### src/rtl/instr_prefetch_reg_pkg.sv
// Shared types and helpers for the instruction prefetch register and its queue.
package instr_prefetch_reg_pkg;

   // Assembler state: waiting for an opcode byte, or for the operand byte of a long instruction
   typedef enum logic {
      ST_FIRST  = 1'b0,
      ST_SECOND = 1'b1
   } ipr_state_e;

   // Default configuration of the original 8-bit machine
   localparam int unsigned IPR_BUS_W_DEF   = 8;
   localparam int unsigned IPR_OPC_W_DEF   = 4;
   localparam int unsigned IPR_DEPTH_DEF   = 2;
   localparam int unsigned IPR_LONG_EN_DEF = 1;

   // Pointer width for a queue of 'depth' slots (at least one bit)
   function automatic int unsigned ipr_ptr_w(input int unsigned depth);
      return (depth > 1) ? $clog2(depth) : 1;
   endfunction

   // Occupancy counter width able to hold 0..depth
   function automatic int unsigned ipr_cnt_w(input int unsigned depth);
      return $clog2(depth + 1);
   endfunction

endpackage

### src/rtl/instr_prefetch_reg_fifo.sv
// Generic show-ahead FIFO: head entry is readable without a pop; flush empties it in one edge.
module ipr_fifo
   import instr_prefetch_reg_pkg::*;
#(
   parameter int unsigned WIDTH = 17,
   parameter int unsigned DEPTH = 2
) (
   input  logic             clk_i,
   input  logic             rst_ni,
   input  logic             push_i,
   input  logic             pop_i,
   input  logic             flush_i,
   input  logic [WIDTH-1:0] wdata_i,
   output logic [WIDTH-1:0] rdata_o,
   output logic             full_o,
   output logic             empty_o
);

   localparam int unsigned PTR_W = ipr_ptr_w(DEPTH);
   localparam int unsigned CNT_W = ipr_cnt_w(DEPTH);
   localparam logic [PTR_W-1:0] LAST_PTR  = PTR_W'(DEPTH - 1);
   localparam logic [CNT_W-1:0] DEPTH_CNT = CNT_W'(DEPTH);

   logic [WIDTH-1:0] mem_q [DEPTH];
   logic [PTR_W-1:0] wr_ptr_q, wr_ptr_d;
   logic [PTR_W-1:0] rd_ptr_q, rd_ptr_d;
   logic [CNT_W-1:0] count_q, count_d;
   logic             do_push, do_pop;

   // Pointers wrap explicitly so DEPTH need not be a power of two
   function automatic logic [PTR_W-1:0] next_ptr(input logic [PTR_W-1:0] p);
      return (p == LAST_PTR) ? '0 : p + 1'b1;
   endfunction

   assign full_o  = (count_q == DEPTH_CNT);
   assign empty_o = (count_q == '0);
   assign do_push = push_i & ~full_o & ~flush_i;
   assign do_pop  = pop_i & ~empty_o & ~flush_i;
   assign rdata_o = mem_q[rd_ptr_q];

   // Next pointer/count state; flush overrides any push or pop
   always_comb begin
      wr_ptr_d = wr_ptr_q;
      rd_ptr_d = rd_ptr_q;
      count_d  = count_q;
      if (flush_i) begin
         wr_ptr_d = '0;
         rd_ptr_d = '0;
         count_d  = '0;
      end else begin
         if (do_push) wr_ptr_d = next_ptr(wr_ptr_q);
         if (do_pop)  rd_ptr_d = next_ptr(rd_ptr_q);
         case ({do_push, do_pop})
            2'b10:   count_d = count_q + 1'b1;
            2'b01:   count_d = count_q - 1'b1;
            default: count_d = count_q;
         endcase
      end
   end

   // Pointer and occupancy registers
   always_ff @(posedge clk_i or negedge rst_ni) begin
      if (!rst_ni) begin
         wr_ptr_q <= '0;
         rd_ptr_q <= '0;
         count_q  <= '0;
      end else begin
         wr_ptr_q <= wr_ptr_d;
         rd_ptr_q <= rd_ptr_d;
         count_q  <= count_d;
      end
   end

   // Storage needs no reset: stale slots are never observed while the queue is empty
   always_ff @(posedge clk_i) begin
      if (do_push) mem_q[wr_ptr_q] <= wdata_i;
   end

endmodule

### src/rtl/instr_prefetch_reg.sv
// Instruction prefetch register: assembles short/long instructions from bus bytes into a
// show-ahead queue and presents the head opcode/operand to the control unit.
module instr_prefetch_reg
   import instr_prefetch_reg_pkg::*;
#(
   parameter int unsigned BUS_W   = IPR_BUS_W_DEF,
   parameter int unsigned OPC_W   = IPR_OPC_W_DEF,
   parameter int unsigned DEPTH   = IPR_DEPTH_DEF,
   parameter int unsigned LONG_EN = IPR_LONG_EN_DEF
) (
   input  logic             clk,
   input  logic             rst,
   input  logic             ii,
   input  logic [BUS_W-1:0] bus,
   input  logic             ir_next,
   input  logic             flush,
   output logic             full,
   output logic             ir_valid,
   output logic [OPC_W-1:0] opcode,
   output logic [BUS_W-1:0] operand,
   output logic             is_long,
   output logic             ovf_err
);

   typedef struct packed {
      logic             is_long;
      logic [BUS_W-1:0] byte0;
      logic [BUS_W-1:0] byte1;
   } entry_t;

   localparam int unsigned ENT_W = $bits(entry_t);
   localparam int unsigned IMM_W = BUS_W - OPC_W;

   ipr_state_e       state_q;
   logic [BUS_W-1:0] hold_q;
   logic             ovf_q;

   logic             accept_w;
   logic             long_first_w;
   logic             push_w;
   entry_t           push_entry_w;
   entry_t           head_w;
   logic [ENT_W-1:0] head_raw_w;
   logic             full_w;
   logic             empty_w;

   assign accept_w     = ii & ~full_w & ~flush;
   assign long_first_w = (LONG_EN != 0) & bus[BUS_W-1];
   assign head_w       = entry_t'(head_raw_w);

   // Decide whether the accepted byte completes an instruction and build the queue entry
   always_comb begin
      push_w       = 1'b0;
      push_entry_w = '0;
      if (accept_w) begin
         case (state_q)
            ST_FIRST: begin
               if (!long_first_w) begin
                  push_w             = 1'b1;
                  push_entry_w.byte0 = bus;
               end
            end
            ST_SECOND: begin
               push_w               = 1'b1;
               push_entry_w.is_long = 1'b1;
               push_entry_w.byte0   = hold_q;
               push_entry_w.byte1   = bus;
            end
            default: push_w = 1'b0;
         endcase
      end
   end

   // Assembler FSM, opcode hold register and sticky overflow flag
   always_ff @(posedge clk or negedge rst) begin
      if (!rst) begin
         state_q <= ST_FIRST;
         hold_q  <= '0;
         ovf_q   <= 1'b0;
      end else if (flush) begin
         state_q <= ST_FIRST;
         hold_q  <= '0;
         ovf_q   <= 1'b0;
      end else begin
         if (ii && full_w) ovf_q <= 1'b1;
         if (accept_w) begin
            case (state_q)
               ST_FIRST: begin
                  if (long_first_w) begin
                     hold_q  <= bus;
                     state_q <= ST_SECOND;
                  end
               end
               ST_SECOND: begin
                  hold_q  <= '0;
                  state_q <= ST_FIRST;
               end
               default: state_q <= ST_FIRST;
            endcase
         end
      end
   end

   ipr_fifo #(
      .WIDTH (ENT_W),
      .DEPTH (DEPTH)
   ) u_fifo (
      .clk_i   (clk),
      .rst_ni  (rst),
      .push_i  (push_w),
      .pop_i   (ir_next),
      .flush_i (flush),
      .wdata_i (push_entry_w),
      .rdata_o (head_raw_w),
      .full_o  (full_w),
      .empty_o (empty_w)
   );

   // Format the head entry for the control unit; everything reads zero when the queue is empty
   always_comb begin
      opcode   = '0;
      operand  = '0;
      is_long  = 1'b0;
      ir_valid = ~empty_w;
      if (!empty_w) begin
         opcode  = head_w.byte0[BUS_W-1 -: OPC_W];
         is_long = head_w.is_long;
         if (head_w.is_long) operand = head_w.byte1;
         else                operand[IMM_W-1:0] = head_w.byte0[IMM_W-1:0];
      end
   end

   assign full    = full_w;
   assign ovf_err = ovf_q;

endmodule

### config.mk
export PLATFORM = asap7
export DESIGN_NAME = instr_prefetch_reg
export DESIGN_NICKNAME = d
export VERILOG_FILES = /design/src/rtl/instr_prefetch_reg_pkg.sv /design/src/rtl/instr_prefetch_reg_fifo.sv /design/src/rtl/instr_prefetch_reg.sv
export SDC_FILE = /design/constraint.sdc
export NUM_CORES = 1
export LEC_CHECK = 0
export BUFFER_PORTS_ARGS = -buffer_cell BUFx4_ASAP7_75t_R
export CAP_MARGIN = 10
export CORE_UTILIZATION = 45
export CORNER = BC
export CTS_BUF_LIST = BUFx8_ASAP7_75t_R
export DETAILED_ROUTE_END_ITERATION = 16
export PLACE_DENSITY = 0.77
export SLEW_MARGIN = 10
export SYNTH_ARGS = -nofsm -noshare
export SYNTH_HDL_FRONTEND = slang
export SYNTH_HIERARCHICAL = 1
export SYNTH_MINIMUM_KEEP_SIZE = 0
export SYNTH_SLANG_ARGS = --single-unit
### constraint.sdc
# times in ps, capacitances in fF
create_clock -name clk -period 330 [get_ports clk]
set_input_delay 33 -clock clk [delete_from_list [all_inputs] [get_ports clk]]
set_output_delay 33 -clock clk [all_outputs]
set_load 2 [all_outputs]
Yosys cells after proc, flatten, opt, wreduce, memory -nomap -nowiden
Memories as Yosys holds them, arrays and structs flattened.
Cells that the tools add are included.
{ "word_totals": {"register_bits": 14, "mem_bits_rw": 34, "inputBits": 13, "output_inout_bits": 16, "wordCells": 66, "n_memories": 1} }
{ "op_classes": {"addsub": 4, "eq_ne": 4, "n_mux": 33, "bitwise": 10, "reduce_logical": 8} }
{ "mem_list": {"columns": ["memory", "words", "word_bits", "read_ports", "rd_clocked_by_memory_dff", "wr", "line_no", "text"], "rows": [
  ["u_fifo.mem_q", 2, 17, 1, 0, 1, "instr_prefetch_reg_fifo.sv:24", "logic [WIDTH-1:0] mem_q [DEPTH];"]
]} }
{ "ops": {"columns": ["op", "count"], "rows": [
  ["8-bit two-way mux", 5],
  ["8-bit case mux with 2 select lines", 2],
  ["1-bit two-way mux", 17],
  ["17-bit two-way mux", 1],
  ["4-bit two-way mux", 3],
  ["2-bit nonzero test", 4],
  ["7-bit two-way mux", 1],
  ["1-bit bitwise AND", 6],
  ["2-bit == test, second input constant", 2],
  ["1-bit inverter", 4],
  ["1-bit case mux with 2 select lines", 2],
  ["2-bit case mux with 2 select lines", 1],
  ["3-bit inequality test, second input constant", 1],
  ["3-bit nonzero test", 1],
  ["1-bit adder, second input constant", 2],
  ["2-bit by 1-bit adder with 2-bit output, second input constant", 1],
  ["2-bit by 1-bit == test with 1-bit output, second input constant", 1],
  ["2-bit zero test", 1],
  ["2-bit two-way mux", 1],
  ["2-bit AND reduction", 1],
  ["2-bit by 1-bit subtractor with 2-bit output, second input constant", 1],
  ["1-bit logical AND", 1]
]} }

Logic depth before layout (Yosys ltp)
Gate-level depths: netlist (run 1).
{ "depth": {"word_depth": 10, "depth_mapped": 11, "ltp_nobuf": 9} }

By module
Netlist (run 1), hierarchy kept.
{ "by_module_without_submodules": {"columns": ["mod", "instances", "cells_each", "area_per_inst_um2", "seq_area_each_um2"], "rows": [
  ["ipr_fifo", 1, 215, 26.404, 11.431],
  ["instr_prefetch_reg", 1, 97, 12.058, 3.791]
]} }

Least setup slack after synthesis (run 1)
OpenSTA, ideal clock, no wires.
{ "synth_timing": {"path_kind": "register to register", "from": "register u_fifo.count_q[1]", "to": "memory u_fifo.mem_q[0][10]", "setup_time_ps": 15.0, "arrival_ps": 244.1, "required_time_ps": 315.0, "path_slack_ps": 70.9, "stages_incl_launch_ff": 12, "n_path_buf": 3, "synth_period_minus_slack_ps": 259.1, "cell_sequence": "DFFASRHQNx1 -> INVx1 -> AND2x2 -> INVx2 -> AND3x2 -> BUFx6f -> OA21x2 -> OA211x2 -> BUFx6f -> BUFx6f -> AND3x1 -> AO21x2"} }
{ "synth_via": {"elab_chain_cells": 9, "word_cells_on_any_way": 10, "cone_classes": "eq/ne: 1; mux: 4; bitwise: 5"} }
{ "synth_rtl": {"columns": ["element", "line_no", "text"], "rows": [
  ["from (decl)", "instr_prefetch_reg_fifo.sv:27", "logic [CNT_W-1:0] count_q, count_d;"],
  ["from (signal assigned)", "instr_prefetch_reg_fifo.sv:70", "count_q <= count_d;"],
  ["2-bit == test", "instr_prefetch_reg_fifo.sv:35", "assign full_o = (count_q == DEPTH_CNT);"],
  ["via full", "instr_prefetch_reg.sv:17", "output logic full,"],
  ["1-bit inverter", "instr_prefetch_reg.sv:47", "assign accept_w = ii & ~full_w & ~flush;"],
  ["1-bit bitwise AND (2 in a row)", "instr_prefetch_reg.sv:47", null],
  ["1-bit two-way mux", "instr_prefetch_reg.sv:55", "if (accept_w) begin"],
  ["via push_w", "instr_prefetch_reg.sv:40", "logic push_w;"],
  ["1-bit bitwise AND (2 in a row)", "instr_prefetch_reg_fifo.sv:37", "assign do_push = push_i & ~full_o & ~flush_i;"],
  ["1-bit two-way mux", "instr_prefetch_reg_fifo.sv:76", "if (do_push) mem_q[wr_ptr_q] <= wdata_i;"],
  ["1-bit two-way mux (implied by the code)", "instr_prefetch_reg_fifo.sv:76", null],
  ["to (decl)", "instr_prefetch_reg_fifo.sv:24", null]
]} }
The timed path passes the listed nets, and every way through them passes these cells.

Worst setup path after layout (run 1)
{ "layout_timing": {"from": "register u_fifo.count_q[1]", "to": "memory u_fifo.mem_q[0][15]"} }
{ "layout_via": {"elab_chain_cells": 9, "word_cells_on_any_way": 10, "cone_classes": "eq/ne: 1; mux: 4; bitwise: 5"} }
{ "layout_rtl": {"columns": ["element", "line_no"], "rows": [
  ["2-bit == test", "instr_prefetch_reg_fifo.sv:35"],
  ["1-bit inverter", "instr_prefetch_reg.sv:47"],
  ["1-bit bitwise AND (2 in a row)", "instr_prefetch_reg.sv:47"],
  ["1-bit two-way mux", "instr_prefetch_reg.sv:55"],
  ["via push_w", "instr_prefetch_reg.sv:40"],
  ["1-bit bitwise AND (2 in a row)", "instr_prefetch_reg_fifo.sv:37"],
  ["1-bit two-way mux", "instr_prefetch_reg_fifo.sv:76"],
  ["1-bit two-way mux (implied by the code)", "instr_prefetch_reg_fifo.sv:76"]
]} }
The timed path passes the listed nets, and every way through them passes these cells.

==> impl_metrics.py, run 1 <==
metrics = {
    "die": {
        "ios": 29,
        "die_area_sq_um": 126.5,
        "floorplan.initialDensity": 0.4702,
        "coreArea_sq_um": 81.79,
        "die_y_um": 11.25,
        "die_x_um": 11.25,
        "rows": 33,
    },
    "worst_setup_path": {
        "crit_chain": "INVx1, AND2x2, INVx2, AND3x2, OA21x2, OA211x2, BUFx3, AND3x1, AO21x2",
        "r2r_slack_ps": 48,
        "rr_endpoint": "u_fifo/mem_q[0][15]",
        "startpoint_type": "register",
        "cp-end-kind": "register",
        "reg2reg_from": "u_fifo/count_q[1]",
        "worstPathArrival_ps": 312,
        "max_stage_delay_ps": 55,
        "r2r_cells": 9,
        "required_ps": 360,
        "critPathBufInv": 3,
        "path_class": "register to register",
        "critPathMaxFanout": 30,
        "crit_slowest_cell": "DFFASRHQNx1",
        "crit_family": "simple AND/OR/NAND/NOR gates",
    },
    "sta": {
        "setup_viol": 0,
        "fin_crit_ps": 281.8,
        "drv_slew": 0,
        "rsz0062_at_grt": "false",
        "hold_viol": 0,
        "worstMarginPinSlew_ps": 73.51,
        "fin_ws_ps": 48.18,
        "skew_ps": 2.521,
        "timing.final.crit_share": 0.8540,
        "tns_ps": 0,
        "maxSlewHeadroom": 0.7703,
        "max_freq_mhz": 3548,
    },
    "grt": {
        "grt_pass1_wl_um": 1037,
        "grt_max_degree": 31,
        "grt-ovfl-total": 0,
        "grt_pass1_vias": 2258,
        "track_usage": 0.06364,
    },
    "power_and_ir_drop": {
        "switchingPower_w": 0.0001227,
        "p_clk_frac": 0.354,
        "leakagePower_nw": 28.04,
        "power.density_mw_per_mm2": 10150,
        "seq_power_share": 0.486,
        "power_w": 0.0004365,
        "switching_share": 0.2811,
        "ir_worst_vdd_uv": 3672,
        "p_int_w": 0.0003138,
        "p_comb_frac": 0.160,
    },
    "clock_network": {
        "cts-root-buf": "BUFx8",
        "ctsResizeCount": 0,
        "cts_buffer_depth": 2,
        "clkTransAtPathRegs_ps": 15,
        "cts.sinks": 48,
        "cts_tree": "built",
        "cts_buffers": 5,
        "post-cts-setup-buffers": 0,
        "htreeDepth": 2,
        "clk_latency_ps": 38,
    },
    "routing": {
        "routedWlPerCell_um": 1.561,
        "vias": 2499,
        "drt-initial-drc-count": 37,
        "drt-pass1-iter-count": 4,
        "m4_length_um": 63,
        "ant_nets": 0,
        "drc": 0,
        "post_drt_via_cell_ratio": 6.095,
        "wl_m2_um": 270,
        "m3_length_um": 296,
        "wl_um": 640,
    },
    "synth": {
        "yosysTopAreaCell": "DFFHQNx1",
        "avgSynthCellArea_sq_um": 0.1233,
        "ys_ff_latch": 48,
        "ys_seq_area_frac": 0.3958,
        "synthDistinctLibCells": 29,
        "async_flop_share": 0.2917,
        "synth_top_cell_area_share": 0.2578,
        "syn_inst": 312,
        "ys_top_cells_by_area": "DFFHQNx1, DFFASRHQNx1, AND3x1",
        "yosysWarningCount": 33,
        "synth_flop_cell": "DFFHQNx1",
        "syn_area_sq_um": 38.46,
    },
    "layout": {
        "multi_input_area_sq_um": 18.40,
        "final_layout_size_suffix_gt1_frac": 0.3721,
        "antenna_cells": 0,
        "layout.cells.most_common": "INVx1",
        "fin_nets": 356,
        "nFillCells": 444,
        "seq_area_sq_um": 15.22,
        "final_cell_mix": "INVx1, AND3x1, DFFHQNx1",
        "area_delta_synth_final_pct": 11.79,
    },
    "placement": {
        "io_buffers": 28,
        "place.gp.congestion": 0.5258,
        "dpl.hpwl_um": 468,
        "place_ws_ps": 46.09,
    },
    "min_path": {
        "hp-class": "primary input to async pin",
    },
    "flow_run": {
        "cap_violations": 0,
    },
    "run_status": {
        "status": "finished clean",
    },
}
routing by layer:
metal  global-route usage  vias up  part of all wire
M1                      -     1072                 -
M2                 0.1505     1286              0.42
M3                 0.1226      130              0.46
M4                0.02292       11             0.098
M5                0.01508        0             0.014
M6                      0        0                 0
M7                      0        -                 0
state kept, by name, indices dropped and copies added, names as in the netlist:
signal and count:
u_fifo/wr_ptr_q 1, state_q 1, u_fifo/count_q 2, u_fifo/mem_q 34, ovf_err 1, hold_q 8
u_fifo/rd_ptr_q 1
through the flow:
| step | hold WS, ps | utilization | area, sq um | std cells |
|---|---|---|---|---|
| 6_report | 6.607 | 0.5257 | 43.00 | 410 |
| 5_1_grt | 7.212 | 0.5257 | 43.00 | 410 |
| 4_1_cts | 7.599 | 0.5257 | 43.00 | 410 |
| 3_5_place_dp | 42.59 | 0.5112 | 41.82 | 401 |
| 3_3_place_gp | 42.59 | 0.5112 | 41.82 | 401 |
| 2_1_floorplan | 16.10 | - | 38.99 | 324 |
Yosys cell counts (2+ instances only):
master and count:
AND2x2 20, AND2x4 9, AND3x1 47, AO21x1 20, AO21x2 20, AO32x1 15, BUFx2 9, BUFx3 2
BUFx6f 7, DFFASRHQNx1 14, DFFHQNx1 34, INVx1 51, INVx2 4, NAND2x1 19, NAND2x2 2, OA211x2 3
OA21x2 23, TIEHIx1 2
area by class of cell:
type / count / area share
Clock buffer: 5 / 0.02035
Clock inverter: 3 / 0.005426
Inverter: 56 / 0.05900
Multi-Input combinational cell: 186 / 0.4279
Sequential cell: 48 / 0.3540
Tap cell: 66 / 0.04476
Tie cell: 14 / 0.01424
Timing Repair Buffer: 32 / 0.07426
cell families after synthesis:
group | after synthesis | synth area share
and+or+nand+nor | 102 | 0.2498
other | 2 | 0.002274
DFF | 48 | 0.3958
buffers and inverters | 76 | 0.1236
xor gates and xnor gates | 2 | 0.008340
AOI/OAI and AO/OA | 82 | 0.2202
power by group through the flow:
| stage | combinational, W | sequential, W | clock [W] |
|---|---|---|---|
| 2_1_floorplan | 0.0000615 | 0.000217 | 0 |
| 3_3_place_gp | 0.0000694 | 0.000218 | 0 |
| 3_5_place_dp | 0.0000698 | 0.000218 | 0 |
| 4_1_cts | 0.0000701 | 0.000212 | 0.000154 |
| 5_1_grt | 0.0000736 | 0.000212 | 0.000159 |
| 6_report | 0.0000700 | 0.000212 | 0.000154 |
worst max-delay path by stage:
stage	from	endpoint	slack [ps]	cells past startpoint
2_1_floorplan	u_fifo/count_q[1]	u_fifo/mem_q[0][10]	71	11
3_3_place_gp	u_fifo/count_q[1]	u_fifo/mem_q[0][0]	53	9
3_5_place_dp	u_fifo/count_q[1]	u_fifo/mem_q[1][4]	46	9
4_1_cts	u_fifo/count_q[1]	u_fifo/mem_q[1][4]	51	9
5_1_grt	u_fifo/count_q[1]	u_fifo/mem_q[0][0]	39	9
6_report	u_fifo/count_q[1]	u_fifo/mem_q[0][15]	48	9
timing repair:
item,in CTS,in global routing
setup endpoints to repair,0,0
hold buffers,1,0
endpoints found under the hold margin,14,0
(Power assumes the default switching activity.)
==> run 2: changes to the inputs <==
==> constraint.sdc (replaced) <==
# times in ps, capacitances in fF
create_clock -name clk -period 326 [get_ports clk]
set_input_delay 32.6 -clock clk [delete_from_list [all_inputs] [get_ports clk]]
set_output_delay 32.6 -clock clk [all_outputs]
set_load 2 [all_outputs]
==> run 2 against run 1 <==
  * Largest power group unchanged
  * Setup slack worse by 4.3 ps
  * Routed wire length is 0.78% higher
  * Sequential power hardly changed
  * Die area stayed put
  * Highest routed layer unchanged
  * Cell count stayed put
  * Register-to-register slack worse by 4 ps
  * Flip-flop and latch count stayed put
  * Combinational power is 1% higher
  * Critical endpoint is now u_fifo/mem_q[1][0]
==> impl_metrics.py, run 2 (synthesis gave the netlist of run 1 again) <==
metrics = {
    "sta": {
        "hold_viol": 0,
        "max_freq_mhz": 3545,
        "rsz0062_at_grt": "false",
        "whs_ps": 6.613,
        "timing.final.crit_share": 0.8652,
        "setup_viol": 0,
        "maxSlewHeadroom": 0.7811,
        "fin_ws_ps": 43.93,
        "drv_slew": 0,
        "worstMarginPinSlew_ps": 70.04,
        "fin_crit_ps": 282.1,
        "skew_ps": 2.326,
        "tns_ps": 0,
    },
    "routing": {
        "drt-pass1-iter-count": 4,
        "drc": 0,
        "m4_length_um": 63,
        "drt-initial-drc-count": 38,
        "wl_um": 645,
        "wl_m2_um": 273,
        "m3_length_um": 299,
        "ant_nets": 0,
        "routedWlPerCell_um": 1.573,
        "post_drt_via_cell_ratio": 6.166,
        "vias": 2528,
    },
    "layout": {
        "top_regs": "u_fifo/mem_q: 34 flops, hold_q: 8 flops, u_fifo/count_q: 2 flops",
        "area_delta_synth_final_pct": 11.79,
        "final_cell_mix": "INVx1, AND3x1, DFFHQNx1",
        "fin_nets": 356,
        "instances_no_fill": 410,
        "final_layout_size_suffix_gt1_frac": 0.3721,
        "layout.cells.most_common": "INVx1",
        "largest_reg_flops": 34,
        "antenna_cells": 0,
        "fin_util": 0.5257,
        "largest_register": "u_fifo/mem_q",
    },
    "placement": {
        "dpl.hpwl_um": 467.1,
        "place.gp.congestion": 0.5258,
        "io_buffers": 28,
        "placed_cells": 401,
        "place_ws_ps": 41.86,
    },
    "clock_network": {
        "cts_tree": "built",
        "htreeDepth": 2,
        "cts.sinks": 48,
        "cts_buffers": 5,
        "cts-root-buf": "BUFx8",
        "ctsResizeCount": 0,
        "cts_buffer_depth": 2,
        "clkTransAtPathRegs_ps": 15,
        "clk_latency_ps": 38,
    },
    "flow_run": {
        "cap_violations": 0,
    },
    "worst_setup_path": {
        "cp-end-kind": "register",
        "startpoint_type": "register",
        "path_class": "register to register",
        "r2r_slack_ps": 44,
        "critPathMaxFanout": 30,
        "required_ps": 356,
        "worstPathArrival_ps": 312,
    },
    "grt": {
        "grt-ovfl-total": 0,
        "grt_pass1_wl_um": 1049,
        "grt_max_degree": 31,
        "track_usage": 0.06358,
        "grt_pass1_vias": 2265,
    },
    "power_and_ir_drop": {
        "ir_worst_vdd_uv": 3674,
        "p_int_w": 0.0003176,
        "seq_power_share": 0.486,
        "switchingPower_w": 0.0001239,
        "p_comb_frac": 0.161,
        "leakagePower_nw": 28.04,
        "switching_share": 0.2807,
        "power.density_mw_per_mm2": 10270,
        "p_clk_frac": 0.353,
    },
    "die": {
        "rows": 33,
        "floorplan.initialDensity": 0.4702,
        "die_area_sq_um": 126.5,
        "die_x_um": 11.25,
        "ios": 29,
        "die_y_um": 11.25,
        "coreArea_sq_um": 81.79,
    },
    "min_path": {
        "hp-class": "primary input to async pin",
    },
    "run_status": {
        "status": "finished clean",
    },
}
==> run 2: cell counts in the layout (fill, tap and decap cells not counted) <==
No cell type changed its count.
==> run 2: metal layers <==
metal  track usage  part of all wire  vias up
M1               -                 -     1072
M4         0.02292             0.098        9
M5         0.01307             0.012        0
M3          0.1239              0.46      133
M2          0.1505              0.42     1314
M7               0                 0        -
M6               0                 0        0
==> run 2: layout make-up <==
cell class / count / area, sq um
inverter: 56 / 2.537
tap: 66 / 1.925
clock inverter: 3 / 0.2333
tie: 14 / 0.6124
fill: 442 / 38.80
sequential: 48 / 15.22
multi-input combinational: 186 / 18.40
clock buffer: 5 / 0.8748
timing repair buffer: 32 / 3.193
==> run 2: path summary, 6_finish.rpt <==
kind	start	cells after the start	end
setup / recovery	u_fifo/count_q[1]	9	u_fifo/mem_q[1][0]
max in group asynchronous	rst	2	ovf_err
min in group clk	flush	2	u_fifo/count_q[0]
hold reg to reg	u_fifo/mem_q[1][8]	2	u_fifo/mem_q[1][8]
hold / removal	rst	2	hold_q[1]
setup reg to reg	u_fifo/count_q[1]	9	u_fifo/mem_q[1][0]
==> run 2: power groups by stage <==
stage               Clock, W  Combinational [W]  Sequential, W
finish              0.000156          0.0000709       0.000215
global route        0.000161          0.0000745       0.000215
CTS                 0.000156          0.0000710       0.000215
detailed placement         0          0.0000706       0.000221
global placement           0          0.0000702       0.000221
floorplan                  0          0.0000622       0.000219
==> run 2: worst max-delay path: stages (launching register included) <==
cell	delay, ps
DFFASRHQNx1	55
INVx1	14
AND2x2	25
INVx2	9
AND3x2	34
OA21x2	27
OA211x2	33
BUFx3	36
AND3x1	22
AO21x2	12
==> run 2: timing repair <==
item / 4_1_cts / 5_1_grt
hold buffers: 1 / 0
setup buffers: 0 / 0
hold endpoints to repair: 14 / 0
==> run 2: stage by stage <==
stage               total power [W]  instance area [sq um]
detailed placement        0.0002917                  41.82
CTS                       0.0004417                  43.00
floorplan                 0.0002814                  38.99
global route              0.0004507                  43.00
finish                    0.0004416                  43.00
global placement          0.0002912                  41.82
==> run 3: changes to the inputs <==
--- a/config.mk
+++ b/config.mk
@@ -10,7 +10,9 @@
 export CORE_UTILIZATION = 45
 export CORNER = BC
 export CTS_BUF_LIST = BUFx8_ASAP7_75t_R
+export CTS_CLUSTER_DIAMETER = 15
 export DETAILED_ROUTE_END_ITERATION = 16
+export HOLD_SLACK_MARGIN = 12.0
 export PLACE_DENSITY = 0.77
 export SLEW_MARGIN = 10
 export SYNTH_ARGS = -nofsm -noshare
==> run 3 against run 2 <==
  * Die area unchanged
  * Setup slack better by 0.094 ps
  * Clock power about the same
  * Register-to-register slack is essentially flat
  * Maximum frequency about the same
  * Cell count grew 0.49%
  * Sequential share of layout area fell by 0.12 points
  * Sequential power about the same
  * Power about the same
  * Highest routed layer unchanged
  * Worst hold slack improved by 12 ps
  * Clock-buffer cell count unchanged
  * Flip-flop and latch count did not move
==> impl_metrics.py, run 3 (synthesis gave the netlist of run 1 again) <==
metrics = {
    "layout": {
        "largest_register": "u_fifo/mem_q",
        "final_cell_mix": "INVx1, AND3x1, DFFHQNx1",
        "layout.cells.most_common": "INVx1",
        "final_area_sq_um": 43.14,
        "fin_nets": 358,
        "top_regs": "u_fifo/mem_q: 34 flops, hold_q: 8 flops, u_fifo/count_q: 2 flops",
        "largest_reg_flops": 34,
        "area_delta_synth_final_pct": 12.17,
        "final_layout_size_suffix_gt1_frac": 0.3757,
        "nFillCells": 442,
        "antenna_cells": 0,
        "instances_no_fill": 412,
    },
    "routing": {
        "vias": 2521,
        "post_drt_via_cell_ratio": 6.119,
        "drc": 0,
        "drt-pass1-iter-count": 4,
        "routedWlPerCell_um": 1.573,
        "drt-initial-drc-count": 36,
        "ant_nets": 0,
        "wl_um": 648,
    },
    "grt": {
        "grt_max_degree": 31,
        "grt-ovfl-total": 0,
        "grt_pass1_vias": 2270,
        "track_usage": 0.06381,
        "grt_pass1_wl_um": 1052,
    },
    "clock_network": {
        "clkTransAtPathRegs_ps": 14,
        "clk_latency_ps": 37,
        "cts-root-buf": "BUFx8",
        "htreeDepth": 2,
        "cts.sinks": 48,
        "cts_buffer_depth": 2,
        "cts_tree": "built",
        "cts_buffers": 5,
        "post-cts-setup-buffers": 0,
        "ctsResizeCount": 0,
    },
    "sta": {
        "timing.final.crit_share": 0.8650,
        "worstMarginPinSlew_ps": 69.99,
        "whs_ps": 18.97,
        "fin_ws_ps": 44.02,
        "rsz0062_at_grt": "false",
        "drv_slew": 0,
        "setup_viol": 0,
        "fin_crit_ps": 282.0,
        "max_freq_mhz": 3546,
        "hold_viol": 0,
        "skew_ps": 2.140,
        "maxSlewHeadroom": 0.7813,
        "tns_ps": 0,
    },
    "worst_setup_path": {
        "required_ps": 356,
        "startpoint_type": "register",
        "path_class": "register to register",
        "cp-end-kind": "register",
        "worstPathArrival_ps": 312,
        "critPathMaxFanout": 30,
        "r2r_slack_ps": 44,
    },
    "die": {
        "coreArea_sq_um": 81.79,
        "die_area_sq_um": 126.5,
        "floorplan.initialDensity": 0.4702,
        "die_y_um": 11.25,
        "die_x_um": 11.25,
        "ios": 29,
        "rows": 33,
    },
    "placement": {
        "place_ws_ps": 41.86,
        "placed_cells": 401,
        "place.gp.congestion": 0.5258,
        "dpl_cell_area_sq_um": 41.82,
        "io_buffers": 28,
        "dpl.hpwl_um": 467.1,
    },
    "power_and_ir_drop": {
        "ir_worst_vdd_uv": 3659,
        "leakagePower_nw": 28.13,
        "power.density_mw_per_mm2": 10240,
    },
    "run_status": {
        "status": "finished clean",
    },
    "min_path": {
        "hp-class": "primary input to register",
    },
    "flow_run": {
        "cap_violations": 0,
    },
}
[run 3: metal layers]
| metal | GRT usage | share of wire | vias up | wire [um] |
|---|---|---|---|---|
| M7 | 0 | 0 | - | 0 |
| M6 | 0 | 0 | 0 | 0 |
| M5 | 0.01307 | 0.015 | 0 | 10 |
| M4 | 0.02356 | 0.094 | 10 | 61 |
| M3 | 0.1249 | 0.46 | 120 | 301 |
| M2 | 0.1500 | 0.42 | 1315 | 275 |
| M1 | - | - | 1076 | - |
[run 3: worst paths after layout]
kind                                     from            endpoint  cells past startpoint
max in group asynchronous                 rst             ovf_err                      3
hold reg to reg            u_fifo/mem_q[1][8]  u_fifo/mem_q[1][8]                      2
setup reg to reg            u_fifo/count_q[1]  u_fifo/mem_q[1][0]                      9
min in group asynchronous                 rst           hold_q[1]                      3
hold / removal                          flush   u_fifo/count_q[0]                      3
setup / recovery            u_fifo/count_q[1]  u_fifo/mem_q[1][0]                      9
[run 3: what timing repair did]
item | 4_1_cts | 5_1_grt
hold endpoints to repair | 15 | 0
hold buffers | 3 | 0
endpoints found under the setup margin | 0 | 0
[run 3: where the power goes]
group	internal, W	switching (W)	total, W	leakage (nW)
clock	0.0000749	0.0000805	0.000155	0.924
sequential	0.000209	0.00000570	0.000215	7.04
combinational	0.0000341	0.0000374	0.0000715	20.2
total	0.000318	0.000124	0.000442	28.1
[run 3: area by class of cell]
class	instances	area, sq um	area share
Timing Repair Buffer	34	3.339	0.07739
Sequential cell	48	15.22	0.3528
Inverter	56	2.537	0.05880
Tap cell	66	1.925	0.04461
Multi-Input combinational cell	186	18.40	0.4265
Tie cell	14	0.6124	0.01419
Clock inverter	3	0.2333	0.005407
Clock buffer	5	0.8748	0.02028
[run 3: critical path, stage by stage (launching register included)]
cell and delay, ps:
DFFASRHQNx1 55, INVx1 14, AND2x2 25, INVx2 9, AND3x2 33, OA21x2 27
OA211x2 33, BUFx3 36, AND3x1 22, AO21x2 12
[run 3: per-stage QoR]
step                 power, W    util
CTS                 0.0004422  0.5275
finish              0.0004416  0.5275
floorplan           0.0002814       -
detailed placement  0.0002917  0.5112
global route        0.0004512  0.5275
global placement    0.0002912  0.5112
